File: src/rtl/display_pkg.sv
// Shared definitions for the seven-segment display driver: FSM encoding,
// saturation limit and active-low segment patterns ({g,f,e,d,c,b,a}).
package display_pkg;

   typedef enum logic [1:0] {
      IDLE    = 2'd0,
      CONVERT = 2'd1,
      UPDATE  = 2'd2
   } state_e;

   localparam logic [15:0] SAT_MAX = 16'd9999;

   localparam logic [6:0] SEG_0   = 7'b1000000;
   localparam logic [6:0] SEG_1   = 7'b1111001;
   localparam logic [6:0] SEG_2   = 7'b0100100;
   localparam logic [6:0] SEG_3   = 7'b0110000;
   localparam logic [6:0] SEG_4   = 7'b0011001;
   localparam logic [6:0] SEG_5   = 7'b0010010;
   localparam logic [6:0] SEG_6   = 7'b0000010;
   localparam logic [6:0] SEG_7   = 7'b1111000;
   localparam logic [6:0] SEG_8   = 7'b0000000;
   localparam logic [6:0] SEG_9   = 7'b0010000;
   localparam logic [6:0] SEG_OFF = 7'b1111111;

   function automatic logic [6:0] seg_decode(input logic [3:0] digit);
      case (digit)
         4'd0:    return SEG_0;
         4'd1:    return SEG_1;
         4'd2:    return SEG_2;
         4'd3:    return SEG_3;
         4'd4:    return SEG_4;
         4'd5:    return SEG_5;
         4'd6:    return SEG_6;
         4'd7:    return SEG_7;
         4'd8:    return SEG_8;
         4'd9:    return SEG_9;
         default: return SEG_OFF;
      endcase
   endfunction

endpackage

File: src/rtl/bin2bcd_seq.sv
// Sequential double-dabble converter: 16-bit binary to four BCD digits,
// one bit per cycle MSB first; the first shift happens on the start edge.
module bin2bcd_seq (
   input  logic        clk,
   input  logic        rst_n,
   input  logic        start_i,
   input  logic [15:0] bin_i,
   output logic        busy_o,
   output logic        done_o,
   output logic [15:0] bcd_o
);

   logic [15:0] bin_q, bin_d;
   logic [15:0] bcd_q, bcd_d;
   logic [3:0]  cnt_q, cnt_d;
   logic        busy_q, busy_d;
   logic        done_q, done_d;

   // Add 3 to every BCD digit >= 5, then shift the whole {bcd, bin} left.
   function automatic logic [31:0] dd_step(input logic [31:0] acc);
      logic [31:0] adj;
      adj = acc;
      for (int i = 0; i < 4; i++) begin
         adj[16 + 4*i +: 4] = (adj[16 + 4*i +: 4] >= 4'd5) ?
                              adj[16 + 4*i +: 4] + 4'd3 : adj[16 + 4*i +: 4];
      end
      return {adj[30:0], 1'b0};
   endfunction

   // Next-state logic: load-and-shift on start, then 15 further shifts.
   always_comb begin
      bin_d  = bin_q;
      bcd_d  = bcd_q;
      cnt_d  = cnt_q;
      busy_d = busy_q;
      done_d = 1'b0;
      if (busy_q) begin
         {bcd_d, bin_d} = dd_step({bcd_q, bin_q});
         cnt_d = cnt_q + 4'd1;
         if (cnt_q == 4'd15) begin
            busy_d = 1'b0;
            done_d = 1'b1;
         end else begin
            busy_d = 1'b1;
         end
      end else if (start_i) begin
         {bcd_d, bin_d} = dd_step({16'd0, bin_i});
         cnt_d  = 4'd1;
         busy_d = 1'b1;
      end else begin
         busy_d = 1'b0;
      end
   end

   // Converter state registers.
   always_ff @(posedge clk or negedge rst_n) begin
      if (!rst_n) begin
         bin_q  <= 16'd0;
         bcd_q  <= 16'd0;
         cnt_q  <= 4'd0;
         busy_q <= 1'b0;
         done_q <= 1'b0;
      end else begin
         bin_q  <= bin_d;
         bcd_q  <= bcd_d;
         cnt_q  <= cnt_d;
         busy_q <= busy_d;
         done_q <= done_d;
      end
   end

   assign busy_o = busy_q;
   assign done_o = done_q;
   assign bcd_o  = bcd_q;

endmodule

File: src/rtl/seven_seg_display_driver.sv
// Four-digit multiplexed seven-segment driver fed by a binary count.
// Optional macro LEADING_ZERO_BLANK_EN blanks leading zero digits.
module seven_seg_display_driver
   import display_pkg::*;
#(
   parameter int unsigned REFRESH_DIV = 50000
) (
   input  logic        clk,
   input  logic        rst_n,
   input  logic [15:0] value_in,
   input  logic        value_valid,
   output logic        busy,
   output logic        overflow,
   output logic [3:0]  an_n,
   output logic [6:0]  seg_n,
   output logic        dp_n
);

   localparam int unsigned CW = (REFRESH_DIV > 2) ? $clog2(REFRESH_DIV) : 1;
   localparam logic [CW-1:0] REFRESH_MAX = CW'(REFRESH_DIV - 1);

   state_e        state_q;
   logic          busy_q, overflow_q;
   logic [15:0]   digits_q;
   logic [CW-1:0] refresh_q, refresh_d;
   logic [1:0]    scan_q, scan_d;
   logic [3:0]    an_n_q;
   logic [6:0]    seg_n_q, seg_next_s;
   logic [3:0]    blank_s;
   logic [15:0]   sat_s, bcd_s;
   logic          start_s, conv_busy_s, conv_done_s;

   assign sat_s   = (value_in > SAT_MAX) ? SAT_MAX : value_in;
   assign start_s = (state_q == IDLE) && value_valid && !conv_busy_s;

   bin2bcd_seq u_bin2bcd (
      .clk     (clk),
      .rst_n   (rst_n),
      .start_i (start_s),
      .bin_i   (sat_s),
      .busy_o  (conv_busy_s),
      .done_o  (conv_done_s),
      .bcd_o   (bcd_s)
   );

   // Control FSM; strobes outside IDLE are simply dropped.
   always_ff @(posedge clk or negedge rst_n) begin
      if (!rst_n) begin
         state_q    <= IDLE;
         busy_q     <= 1'b0;
         overflow_q <= 1'b0;
         digits_q   <= 16'd0;
      end else begin
         case (state_q)
            IDLE: begin
               if (start_s) begin
                  state_q    <= CONVERT;
                  busy_q     <= 1'b1;
                  overflow_q <= (value_in > SAT_MAX);
               end
            end
            CONVERT: begin
               if (conv_done_s) state_q <= UPDATE;
            end
            UPDATE: begin
               digits_q <= bcd_s;
               busy_q   <= 1'b0;
               state_q  <= IDLE;
            end
            default: begin
               state_q <= IDLE;
               busy_q  <= 1'b0;
            end
         endcase
      end
   end

`ifdef LEADING_ZERO_BLANK_EN
   // A digit is blank when it and every more significant digit are zero.
   always_comb begin
      blank_s    = 4'b0000;
      blank_s[3] = (digits_q[15:12] == 4'd0);
      blank_s[2] = blank_s[3] && (digits_q[11:8] == 4'd0);
      blank_s[1] = blank_s[2] && (digits_q[7:4] == 4'd0);
   end
`else
   assign blank_s = 4'b0000;
`endif

   // Free-running refresh divider; display updates never disturb it.
   always_comb begin
      if (refresh_q == REFRESH_MAX) begin
         refresh_d = {CW{1'b0}};
         scan_d    = scan_q + 2'd1;
      end else begin
         refresh_d = refresh_q + CW'(1);
         scan_d    = scan_q;
      end
   end

   assign seg_next_s = blank_s[scan_q] ? SEG_OFF : seg_decode(digits_q[{scan_q, 2'b00} +: 4]);

   // Scan state plus registered anode/segment outputs, all on one edge.
   always_ff @(posedge clk or negedge rst_n) begin
      if (!rst_n) begin
         refresh_q <= {CW{1'b0}};
         scan_q    <= 2'd0;
         an_n_q    <= 4'b1110;
         seg_n_q   <= SEG_0;
      end else begin
         refresh_q <= refresh_d;
         scan_q    <= scan_d;
         an_n_q    <= ~(4'b0001 << scan_q);
         seg_n_q   <= seg_next_s;
      end
   end

   assign busy     = busy_q;
   assign overflow = overflow_q;
   assign an_n     = an_n_q;
   assign seg_n    = seg_n_q;
   assign dp_n     = 1'b1;

endmodule

File: config.mk
export PLATFORM = ihp-sg13g2
export DESIGN_NAME = seven_seg_display_driver
export DESIGN_NICKNAME = d
export VERILOG_FILES = /design/src/rtl/display_pkg.sv /design/src/rtl/bin2bcd_seq.sv /design/src/rtl/seven_seg_display_driver.sv
export SDC_FILE = /design/constraint.sdc
export NUM_CORES = 1
export LEC_CHECK = 0
export BUFFER_PORTS_ARGS = -buffer_cell sg13g2_buf_2
export CORE_MARGIN = 20
export CORE_UTILIZATION = 55
export CTS_BUF_LIST = sg13g2_buf_8
export DETAILED_ROUTE_END_ITERATION = 10
export PLACE_DENSITY = 0.88
export SKIP_LAST_GASP = 1
export SYNTH_ARGS = -nofsm -noshare
export SYNTH_HDL_FRONTEND = slang
export SYNTH_SLANG_ARGS = --single-unit
File: constraint.sdc
create_clock -name clk -period 1.26 [get_ports clk]
set_input_delay 0.063 -clock clk [delete_from_list [all_inputs] [get_ports clk]]
set_output_delay 0.063 -clock clk [all_outputs]
set_load 0.005 [all_outputs]
# Word-level counts from Yosys, hierarchy flattened
# Memory sizes are Yosys's and may differ from the RTL's. A register that Yosys moved wholly into a read port is not among the register bits.
# Cells that the tools add are included.
[totals] n_memories=1 inputBits=19 romBits=112 regBits=80 output_inout_bits=14 wordCells=66
[mem_list] memory="(name not given)" words=16 word_bits=7 read_ports=1 rd_clocked_by_memory_dff=1 write_ports=0 line="display_pkg.sv:26" text="case (digit)"
[classes] bitwise=2 n_reduce_logical=9 shift=2 addsub=7 n_eq_ne=6 order_cmp=5 n_mux=22
[ops] op="16-bit 2-to-1 mux" count=6
[ops] op="4-bit 2-to-1 mux" count=5
[ops] op="16-bit by 1-bit adder with 16-bit output (second input constant)" count=1
[ops] op="16-bit == test (second input constant)" count=1
[ops] op="4-bit by 3-bit greater-or-equal comparator with 1-bit output (second input constant)" count=4
[ops] op="16-bit by 14-bit > comparator with 1-bit output (second input constant)" count=1
[ops] op="16-bit by 5-bit variable part select with 4-bit output" count=1
[ops] op="4-bit by 2-bit adder with 4-bit output (second input constant)" count=3
[ops] op="1-bit 2-to-1 mux" count=6
[ops] op="2-bit AND reduction" count=3
[ops] op="4-bit by 1-bit adder with 4-bit output (second input constant)" count=1
[ops] op="4-bit == test (second input constant)" count=1
[ops] op="2-bit 2-to-1 mux" count=2
[ops] op="4-bit NOT" count=1
[ops] op="2-bit one-hot mux with 2 select lines" count=1
[ops] op="1-bit by 2-bit left shift with 4-bit output (first input constant)" count=1
[ops] op="3-bit by 2-bit adder with 3-bit output (second input constant)" count=1
[ops] op="3-bit 2-to-1 mux" count=1
[ops] op="2-bit by 1-bit adder with 2-bit output (second input constant)" count=1
[ops] op="2-bit by 1-bit == test with 1-bit output (second input constant)" count=1
[ops] op="2-bit == test (second input constant)" count=1
[ops] op="1-bit logical AND" count=2
[ops] op="1-bit zero test" count=2
[ops] op="2-bit zero test" count=1
[ops] op="5 further kinds" count=5

# Logic depth before layout (Yosys ltp)
# Gate-level depths: netlist of the first run.
[logic_depth] word_depth=5 mapped_depth=6 depth_no_buf=4

# By module
# Synthesis of the first run repeated with hierarchy kept, for this count alone.
[unflattened] cells_unflattened=405 hier_area_um2=7540.6
[modules_own_cells] module="seven_seg_display_driver" seq_area_each_um2=2400.5 cells_per_inst=194 n_inst=1 area_per_inst_um2=4049.7
[modules_own_cells] module="bin2bcd_seq" seq_area_each_um2=1812.6 cells_per_inst=211 n_inst=1 area_per_inst_um2=3490.9

# Worst setup path after synthesis of the first run
# Ideal clock, no wire load.
[synth_timing] path_type="register to register" startpoint="register refresh_q[0]" endpoint="register refresh_q[15]" arrival_ns=0.913 t_required_ns=1.135 setup_slack_ns=0.222 synth_period_minus_slack_ns=1.038 stages_incl_launch_ff=6 cell_sequence="dfrbpq_1 > and4_1 > buf_8 > nand4_1 > or3_1 > a21oi_1"
[synth_via] elab_chain_len=2
[synth_lines] element="start, declared" line="seven_seg_display_driver.sv:25" text="logic [CW-1:0] refresh_q, refresh_d;"
[synth_lines] element="start signal, assigned" line="seven_seg_display_driver.sv:106" text="refresh_q <= {CW{1'b0}};"
[synth_lines] element="start signal, assigned" line="seven_seg_display_driver.sv:111" text="refresh_q <= refresh_d;"
[synth_lines] element="16-bit by 1-bit adder with 16-bit output or 16-bit == test (tied branches)" line="seven_seg_display_driver.sv:96, seven_seg_display_driver.sv:92"
[synth_lines] element="16-bit 2-to-1 mux (*)" line="seven_seg_display_driver.sv:92" text="if (refresh_q == REFRESH_MAX) begin"
[synth_lines] element="named net refresh_d[15]" line="seven_seg_display_driver.sv:25"
# The timed path passes the listed nets; every way through them passes the cells marked *.
# A chain may end at the register's enable or synchronous reset.

# Worst setup path in the final report of the first run
[layout_timing] startpoint="register scan_q[1]" endpoint="register seg_n_q[0], in the netlist seg_n[0]"
[layout_via] elab_chain_len=1
[layout_lines] element="start, declared" line="seven_seg_display_driver.sv:26" text="logic [1:0] scan_q, scan_d;"
[layout_lines] element="start signal, assigned" line="seven_seg_display_driver.sv:112" text="scan_q <= scan_d;"
[layout_lines] element="16-bit by 5-bit variable part select with 4-bit output" line="seven_seg_display_driver.sv:101" text="assign seg_next_s = blank_s[scan_q] ? SEG_OFF : seg_decode(digits_q[{scan_q, 2'b00} +: 4]);"
[layout_lines] element="end, declared" line="seven_seg_display_driver.sv:28" text="logic [6:0] seg_n_q, seg_next_s;"
# No other way between the ends.

==> reports/qor.csv, run 1 <==
metric,value,unit
status,"finished, violations left",
violations,fanout limit,
syn_area_per_cell,18.3,µm²
fin_setup_tns,0,ns
io_pins,33,
seq_area_frac_synth,0.571,
leakagePower,329,nW
grt_pass1_wl,18.5,mm
nNetsFinal,494,
layout_setup_ws,0.121,ns
wl_per_cell,22.8,µm
start_util,0.582,
path_cells,"mux4_1, buf_2, nor2_1, a22oi_1, nand2_1",
io_buffers,31,
ys_top_cells_by_area,"dfrbpq_1 (57%), o21ai_1 (5.8%), nand2_1 (4.8%), mux2_1 (4.7%), xnor2_1 (3.5%)",
cp.required,1.37,ns
die_area,24300,µm²
fin_cells,483,
cap_violations,0,
clk_pin_slew,0.03,ns
finClkSkew,0.00496,ns
drive_gt1_frac,0.114,
htree_num_levels,4,
synth_top_area_share,0.571,
routabilityCongestion,0.536,
cts_tree,done,
antenna_left,0,
fmax,0.878,GHz
post-place-ws,0.136,ns
synth.distinct_cells,32,
grtUsageTotal,0.0664,
slew_viol_final,0,
synth.cell_area,7380,µm²
finalHoldViolCount,0,
synth_top_cell_by_area,dfrbpq_1,
min_period_over_period,0.904,
drv_fanout,1,
final.min_clock_period,1.14,ns
max-vdd-ir-drop,0.0302,V
worst_hold_path_type,in2reg,
yosys_warnings,1,
drt-pass1-iter-count,4,
wl,11.0,mm
cts_setup_buffers,0,
drcViolationCount,0,
cts.sinks,86,
ctsResizeCount,0,
multi_input_area,2830,µm²
synthToLayoutAreaGrowth,11.8,%
vias,3045,
routedLengthmetal2,5.91,mm
max_slew.worst_pin.slew,0.258,ns
power.total,8.68,mW
syn_inst,404,
cts_made_buffers,17,
r2r_cells,5,
grt.overflow.total,0,
slowest_delay,0.35,ns
synth-seq-cells,86,
syn_nets,423,
nFillCells,592,
rows,29,
root_buffer,buf_8,
dp_cells,456,
n_antenna_cell,0,
clk_latency,0.23,ns
worstSetupEndpointType,register,
seqCellArea,4210,µm²
die_h,156,µm
slew_headroom,0.897,
drt_iter0_drc,193,
top_layer,Metal4,
grt_max_degree,17,
path_max_fanout,6,
grt_pass1_vias,2968,
rsz0062_at_grt,no,
hold_buffers,0,
p_per_area,1050,nW/µm²
taps,0,
dieWidth,156,µm
core_area,12700,µm²
cts_buffer_depth,2,
cp.arrival,1.25,ns
dr_wl_metal3,4.67,mm
dr_wl_metal4,416,µm
crit_path_top_delay_cell,mux4_1,
antenna_found_initial,0,
hold_depth,3,
setup_violations,0,
viasPerCell,6.30,
hpwl,8.31,mm
critPathLaunchType,register,
path_class,reg2reg,
[worst max-delay path: cells and delay by family (launching register included)]
| family | cells | cell delay [ns] |
|---|---|---|
| buf+inv | 1 | 0.13 |
| simple gates | 2 | 0.16 |
| compound gates | 1 | 0.09 |
| flops | 1 | 0.29 |
| mux | 1 | 0.35 |
[report_power, final]
| group | total (mW) | switching (mW) | internal (mW) |
|---|---|---|---|
| sequential | 5.22 | 0.425 | 4.80 |
| clock | 1.68 | 0.674 | 1.00 |
| combinational | 1.79 | 0.928 | 0.857 |
[stage by stage]
stage	util	hold slack (ns)	instance area, µm²
5_1_grt	0.651	0.00207	8250
3_3_place_gp	0.615	0.236	7800
6_report	0.651	0.0106	8250
2_1_floorplan	-	0.160	7380
4_1_cts	0.651	0.00202	8250
3_5_place_dp	0.615	0.245	7800
[cells in the mapped netlist (all sizes together)]
library cell	count
xor2	3
nand3	15
and4	5
mux2	19
nand2	49
or2	4
a221oi	3
a21oi	13
or3	2
nand3b	3
xnor2	18
nand2b	10
inv	29
tiehi	1
nor2b	15
dfrbpq	86
o21ai	47
a21o	4
nor3	7
and3	2
and2	3
nand4	3
a22oi	14
nor4	3
buf	21
nor2	21
mux4	4
[layout make-up]
cell class / instances / area share
flip-flops and latches: 86 / 0.510
multi-input cells: 267 / 0.342
repair buffers: 73 / 0.0719
clock buffers: 17 / 0.0486
inverters: 29 / 0.0191
clock inverters: 10 / 0.00659
tie cells: 1 / 0.000879
[registers in the layout (all words and copies together) (netlist names)]
signal,flops
u_bin2bcd.bin_q,15
scan_q,2
u_bin2bcd.done_o,1
seg_n,7
busy,1
u_bin2bcd.bcd_o,16
an_n,4
digits_q,16
refresh_q,16
overflow,1
u_bin2bcd.busy_o,1
state_q,2
u_bin2bcd.cnt_q,4
[layout by cell type, fill, tap and decap left out, types with 14 or more instances in the layout]
cell type	count
buf_8	17
xnor2_1	18
a22oi_1	14
buf_2	35
nand3_1	15
buf_1	38
mux2_1	19
nor2b_1	15
dfrbpq_1	86
inv_1	39
o21ai_1	47
nor2_1	19
nand2_1	49
[path summary, 6_finish.rpt]
kind,start,endpoint,slack (ns)
hold reg to reg,u_bin2bcd.done_o,state_q[1],0.28
min in group asynchronous,rst_n,u_bin2bcd.bcd_o[7],0.03
setup reg to reg,scan_q[1],seg_n[0],0.12
hold / removal,value_in[1],u_bin2bcd.bin_q[2],0.01
setup / recovery,scan_q[1],seg_n[0],0.12
max in group asynchronous,rst_n,u_bin2bcd.bcd_o[2],0.70
[layer usage]
layer,vias to the layer above,global-route usage
Metal1,1602,-
Metal2,1349,0.175
Metal3,94,0.0987
Metal4,0,0.000760
Metal5,-,0
[cell families after synthesis]
logic type	synth area share
flops	0.571
compound gates	0.107
other cells	0.000983
mux	0.0673
buf+inv	0.0455
xor+xnor	0.0413
simple gates	0.167
Note: power is estimated with default switching activity, not from simulation.
==> run 2, diff against run 1 <==
--- a/config.mk
+++ b/config.mk
@@ -6,6 +6,7 @@
 export NUM_CORES = 1
 export LEC_CHECK = 0
 export BUFFER_PORTS_ARGS = -buffer_cell sg13g2_buf_2
+export CORE_ASPECT_RATIO = 0.8
 export CORE_MARGIN = 20
 export CORE_UTILIZATION = 55
 export CTS_BUF_LIST = sg13g2_buf_8
==> run 2 against run 1 <==
  * The flow still finishes with violations (fanout limit)
  * Combinational power about the same
  * Global-route usage increased by 0.22 points
  * Critical path type unchanged
  * Non-clock buffer count grew 5
  * Via count is 1.1% lower
==> reports/qor.csv, run 2 (synthesis results as in run 1) <==
metric,value,unit,change
start_util,0.582,,about the same
viasPerCell,6.17,,-2.1%
slew_headroom,0.887,,-0.0105
final.min_clock_period,1.18,ns,+0.0419 ns
finalHoldViolCount,0,,unchanged
power_switching,2.05,mW,+1.1%
rsz0062_at_grt,no,,
cap_violations,0,,unchanged
r2r_start,refresh_q[0],,
path_class,reg2reg,,
taps,0,,unchanged
min_period_over_period,0.937,,+0.0333
grt_pass1_vias,3086,,+4.0%
max_slew.worst_pin.slew,0.284,ns,+0.0263 ns
antenna_left,0,,unchanged
slew_viol_final,0,,unchanged
drcViolationCount,0,,unchanged
htree_num_levels,4,,unchanged
io_buffers,31,,unchanged
hold_start,value_in[9],,
switching_share,0.235,,+0.00149
p_int,6.67,mW,+0.23%
share_comb_of_total_power,0.205,,about the same
final_common_cell,dfrbpq_1,,
worst_hold_path_type,in2reg,,
cp-startpoint,refresh_q[0],,
finClkSkew,0.00839,ns,+0.00342 ns
rows,26,,-10%
dr_wl_metal3,5.04,mm,+7.8%
drt-pass1-iter-count,4,,unchanged
critPathTopFamily,simple AND/OR/NAND/NOR gates,,
fin_setup_tns,0,ns,unchanged
final_cell_mix,"dfrbpq_1 (86), nand2_1 (49), o21ai_1 (47), buf_1 (40), inv_1 (39)",,
clk_pin_slew,0.03,ns,about the same
die_area,24300,µm²,+0.24%
setup_violations,0,,unchanged
root_buffer,buf_8,,
path_cells,"and4_1, nand4_1, or3_1, a21oi_1",,
drv_fanout,1,,unchanged
critPathLaunchType,register,,
crit_path_top_delay_cell,nand4_1,,
cp.required,1.36,ns,about the same
fmax,0.847,GHz,-3.5%
core_area,12700,µm²,about the same
cts_tree,done,,
slowest_delay,0.29,ns,-0.06 ns
leakagePower,325,nW,-0.93%
clk_latency,0.23,ns,about the same
worstSetupEndpointType,register,,
synthToLayoutAreaGrowth,12.8,%,
power_frac_seq,0.601,,about the same
cp.arrival,1.28,ns,+0.03 ns
nNetsFinal,499,,+1.0%
antenna_found_initial,0,,unchanged
dr_wl_metal4,339,µm,-19%
cts_made_buffers,17,,unchanged
clkPwrFrac,0.193,,about the same
vias,3012,,-1.1%
wl,11.4,mm,+3.6%
drt_iter0_drc,164,,-15%
die_h,144,µm,-7.8%
critPathBufInv,0,,-1
grtUsageTotal,0.0686,,+0.00221
grt_pass1_wl,18.8,mm,+1.6%
routedLengthmetal2,6.02,mm,+1.8%
cts.sinks,86,,unchanged
p_per_area,1050,nW/µm²,-0.47%
grt.overflow.total,0,,unchanged
status,"finished, violations left",,
cts_buffer_depth,2,,unchanged
max-vdd-ir-drop,0.00778,V,-74%
io_pins,33,,unchanged
drive_gt1_frac,0.115,,+0.000882
path_max_fanout,6,,unchanged
layout_setup_ws,0.0788,ns,-0.0419 ns
hpwl,8.38,mm,+0.86%
n_antenna_cell,0,,unchanged
dieWidth,170,µm,+8.8%
power.total,8.72,mW,+0.42%
routabilityCongestion,0.518,,-3.3%
grt_max_degree,17,,unchanged
wl_per_cell,23.3,µm,+2.5%
violations,fanout limit,,
post-place-ws,0.0991,ns,-0.0367 ns
-- run 2: cell count changes in the layout (fill, tap and decap cells not counted), sizes merged --
cell	delta
buf	+2
dlygate4sd3	+3
-- run 2: power groups by stage --
stage | combinational (mW) | sequential, mW | clock [mW]
global route | 2.02 | 5.32 | 1.82
finish | 1.79 | 5.25 | 1.69
detailed placement | 1.75 | 5.28 | 0
global placement | 1.66 | 5.24 | 0
CTS | 1.77 | 5.25 | 1.73
floorplan | 1.37 | 5.09 | 0
-- run 2: repair_timing --
action	4_1_cts	5_1_grt
gates resized for setup	0	1
setup buffers	0	3
hold buffers	3	0
setup endpoints to repair	0	6
hold endpoints to repair	3	0
-- run 2: final timing paths --
path / end / slack (ns) / depth (start not counted)
setup / recovery: refresh_q[15] / 0.08 / 4
hold / removal: u_bin2bcd.bin_q[10] / 0.02 / 3
setup reg to reg: refresh_q[15] / 0.08 / 4
hold reg to reg: u_bin2bcd.bcd_o[0] / 0.29 / 2
max in group asynchronous: digits_q[1] / 0.74 / 3
min in group asynchronous: u_bin2bcd.bcd_o[11] / 0.08 / 1
-- run 2: routing by layer --
metal	part of all wire	track usage
Metal3	0.44	0.109
Metal4	0.030	0
Metal2	0.53	0.175
Metal5	0	0
-- run 2: cell type report --
class / count / area (µm²)
Sequential cell: 86 / 4210
Tie cell: 1 / 7.26
Clock buffer: 17 / 401
Fill cell: 594 / 4360
Multi-Input combinational cell: 267 / 2830
Inverter: 29 / 158
Clock inverter: 10 / 54.4
Timing Repair Buffer: 78 / 662
-- run 2: metrics by stage --
step / std cells / cell area [µm²] / utilization / hold WS (ns)
floorplan: 404 / 7380 / - / 0.160
global placement: 455 / 7800 / 0.614 / 0.238
detailed placement: 455 / 7800 / 0.614 / 0.240
CTS: 485 / 8300 / 0.654 / 0.00466
global route: 488 / 8330 / 0.656 / 0.00851
finish: 488 / 8330 / 0.656 / 0.0247
-- run 2: tightest hold or removal path: stages --
cell	delay (ns)
buf_2	0.06
inv_1	0.03
a22oi_1	0.06
==> run 3, diff against run 2 <==
==> constraint.sdc (replaced) <==
create_clock -name clk -period 1.3 [get_ports clk]
set_input_delay 0.065 -clock clk [delete_from_list [all_inputs] [get_ports clk]]
set_output_delay 0.065 -clock clk [all_outputs]
set_load 0.005 [all_outputs]
==> run 3 against run 2 <==
  * The flow still finishes with violations (fanout limit)
  * Highest routed layer unchanged
  * Power down 3.2%
  * Combinational power down 4%
  * Core utilization down 0.64 points
  * Non-clock buffer count down 6
  * Hold slack worse by 0.0084 ns
  * Clock power down 2%
  * Flip-flop and latch count unchanged
  * Sequential share of layout area up 0.50 points
  * Count of clock-buffer cells in the layout unchanged
==> reports/qor.csv, run 3 (synthesis results as in run 1) <==
metric,value,unit,change
leakagePower,332,nW,+1.9%
routabilityCongestion,0.519,,+0.19%
root_buffer,buf_8,,
dp_cells,455,,unchanged
fin_setup_tns,0,ns,unchanged
n_antenna_cell,0,,unchanged
final_common_cell,dfrbpq_1,,
cts_buffer_depth,2,,unchanged
finalHoldViolCount,0,,unchanged
cp.arrival,1.26,ns,-0.02 ns
drv_fanout,1,,unchanged
wl_per_cell,23.8,µm,+1.8%
grtUsageTotal,0.0679,,-0.000706
cp.required,1.41,ns,+0.05 ns
power.total,8.44,mW,-3.2%
nFillCells,591,,-0.51%
clkPwrFrac,0.195,,+0.002
io_buffers,31,,unchanged
grt_pass1_wl,18.7,mm,-0.35%
fmax,0.873,GHz,+3.1%
viasPerCell,6.19,,+0.34%
hold_buffers,0,,-3
slowest_delay,0.33,ns,+0.04 ns
share_comb_of_total_power,0.202,,-0.003
dieWidth,170,µm,unchanged
core_area,12700,µm²,unchanged
final_core_util,0.650,,-0.00643
grt.overflow.total,0,,unchanged
violations,fanout limit,,
taps,0,,unchanged
final.min_clock_period,1.15,ns,-0.0355 ns
worstSetupEndpointType,register,,
drt-pass1-iter-count,4,,unchanged
post-place-ws,0.161,ns,+0.0623 ns
cts_made_buffers,17,,unchanged
nNetsFinal,493,,-1.2%
power_switching,1.99,mW,-2.7%
drt_iter0_drc,148,,-9.8%
critPathLaunchType,register,,
crit_path_top_delay_cell,mux4_1,,
hpwl,8.53,mm,+1.8%
status,"finished, violations left",,
max_slew.worst_pin.slew,0.291,ns,+0.00751 ns
layout_setup_ws,0.154,ns,+0.0755 ns
die_h,144,µm,unchanged
rows,26,,unchanged
ctsResizeCount,0,,unchanged
start_util,0.582,,unchanged
dr_wl_metal4,186,µm,-45%
grt_max_degree,17,,unchanged
dr_wl_metal3,5.17,mm,+2.7%
grt_pass1_vias,3014,,-2.3%
rsz0062_at_grt,no,,
setup_violations,0,,unchanged
clk_latency,0.23,ns,about the same
max-vdd-ir-drop,0.0236,V,+200%
htree_num_levels,4,,unchanged
place_area,7790,µm²,about the same
path_class,reg2reg,,
finClkSkew,0.00926,ns,+0.000874 ns
wl,11.5,mm,+0.58%
die_area,24300,µm²,unchanged
antenna_left,0,,unchanged
power_frac_seq,0.602,,about the same
io_pins,33,,unchanged
path_cells,"mux4_1, buf_1, nor2_1, a22oi_1, nand2_1",,
routedLengthmetal2,6.10,mm,+1.4%
min_period_over_period,0.881,,-0.0561
path_max_fanout,7,,+1
final_cell_mix,"dfrbpq_1 (86), nand2_1 (49), o21ai_1 (47), inv_1 (39), buf_1 (37)",,
design_area,8250,µm²,-0.98%
cts.sinks,86,,unchanged
p_per_area,1020,nW/µm²,-2.2%
slew_headroom,0.884,,-0.00300
drcViolationCount,0,,unchanged
antenna_found_initial,0,,unchanged
cts_setup_buffers,0,,unchanged
worst_hold_path_type,in2reg,,
switching_share,0.236,,+0.00105
fin_cells,482,,-1.2%
vias,2985,,-0.90%
top_layer,Metal4,,
cts_tree,done,,
synthToLayoutAreaGrowth,11.7,%,
whs,0.0163,ns,-0.00841 ns
p_int,6.45,mW,-3.3%
drive_gt1_frac,0.114,,-0.000646
cap_violations,0,,unchanged
slew_viol_final,0,,unchanged
clk_pin_slew,0.03,ns,about the same
## run 3: worst paths after layout
path	from	end	slack (ns)	depth (start not counted)
min in group asynchronous	rst_n	u_bin2bcd.bcd_o[10]	0.15	2
max in group asynchronous	rst_n	u_bin2bcd.bin_q[10]	0.79	3
min reg2reg	refresh_q[3]	refresh_q[3]	0.29	1
min	value_in[4]	u_bin2bcd.bin_q[5]	0.02	3
max	scan_q[1]	seg_n[0]	0.15	5
max reg2reg	scan_q[1]	seg_n[0]	0.15	5
## run 3: per-layer routing
| metal | vias to the layer above | global-route usage |
|---|---|---|
| Metal1 | 1600 | - |
| Metal2 | 1340 | 0.172 |
| Metal3 | 45 | 0.108 |
| Metal4 | 0 | 0 |
| Metal5 | - | 0 |
## run 3: power by group through the flow
stage          combinational, mW  clock [mW]  sequential [mW]
2_1_floorplan               1.33           0             4.93
3_3_place_gp                1.61           0             5.08
3_5_place_dp                1.69           0             5.12
4_1_cts                     1.70        1.68             5.09
5_1_grt                     1.93        1.76             5.15
6_report                    1.71        1.65             5.09
## run 3: layout make-up
cell class	count	area, µm²	area share
inverter	29	158	0.0191
clock inverter	10	54.4	0.00660
tie	1	7.26	0.000880
timing repair buffer	72	586	0.0711
multi-input combinational	267	2830	0.343
clock buffer	17	401	0.0486
sequential	86	4210	0.511
## run 3: worst max-delay path: cells and delay by family, from the launching register on
family | cells | cell delay [ns]
AO/OA/AOI/OAI | 1 | 0.11
flip-flops | 1 | 0.29
multiplexers | 1 | 0.33
AND/OR/NAND/NOR | 2 | 0.16
buffers and inverters | 1 | 0.15
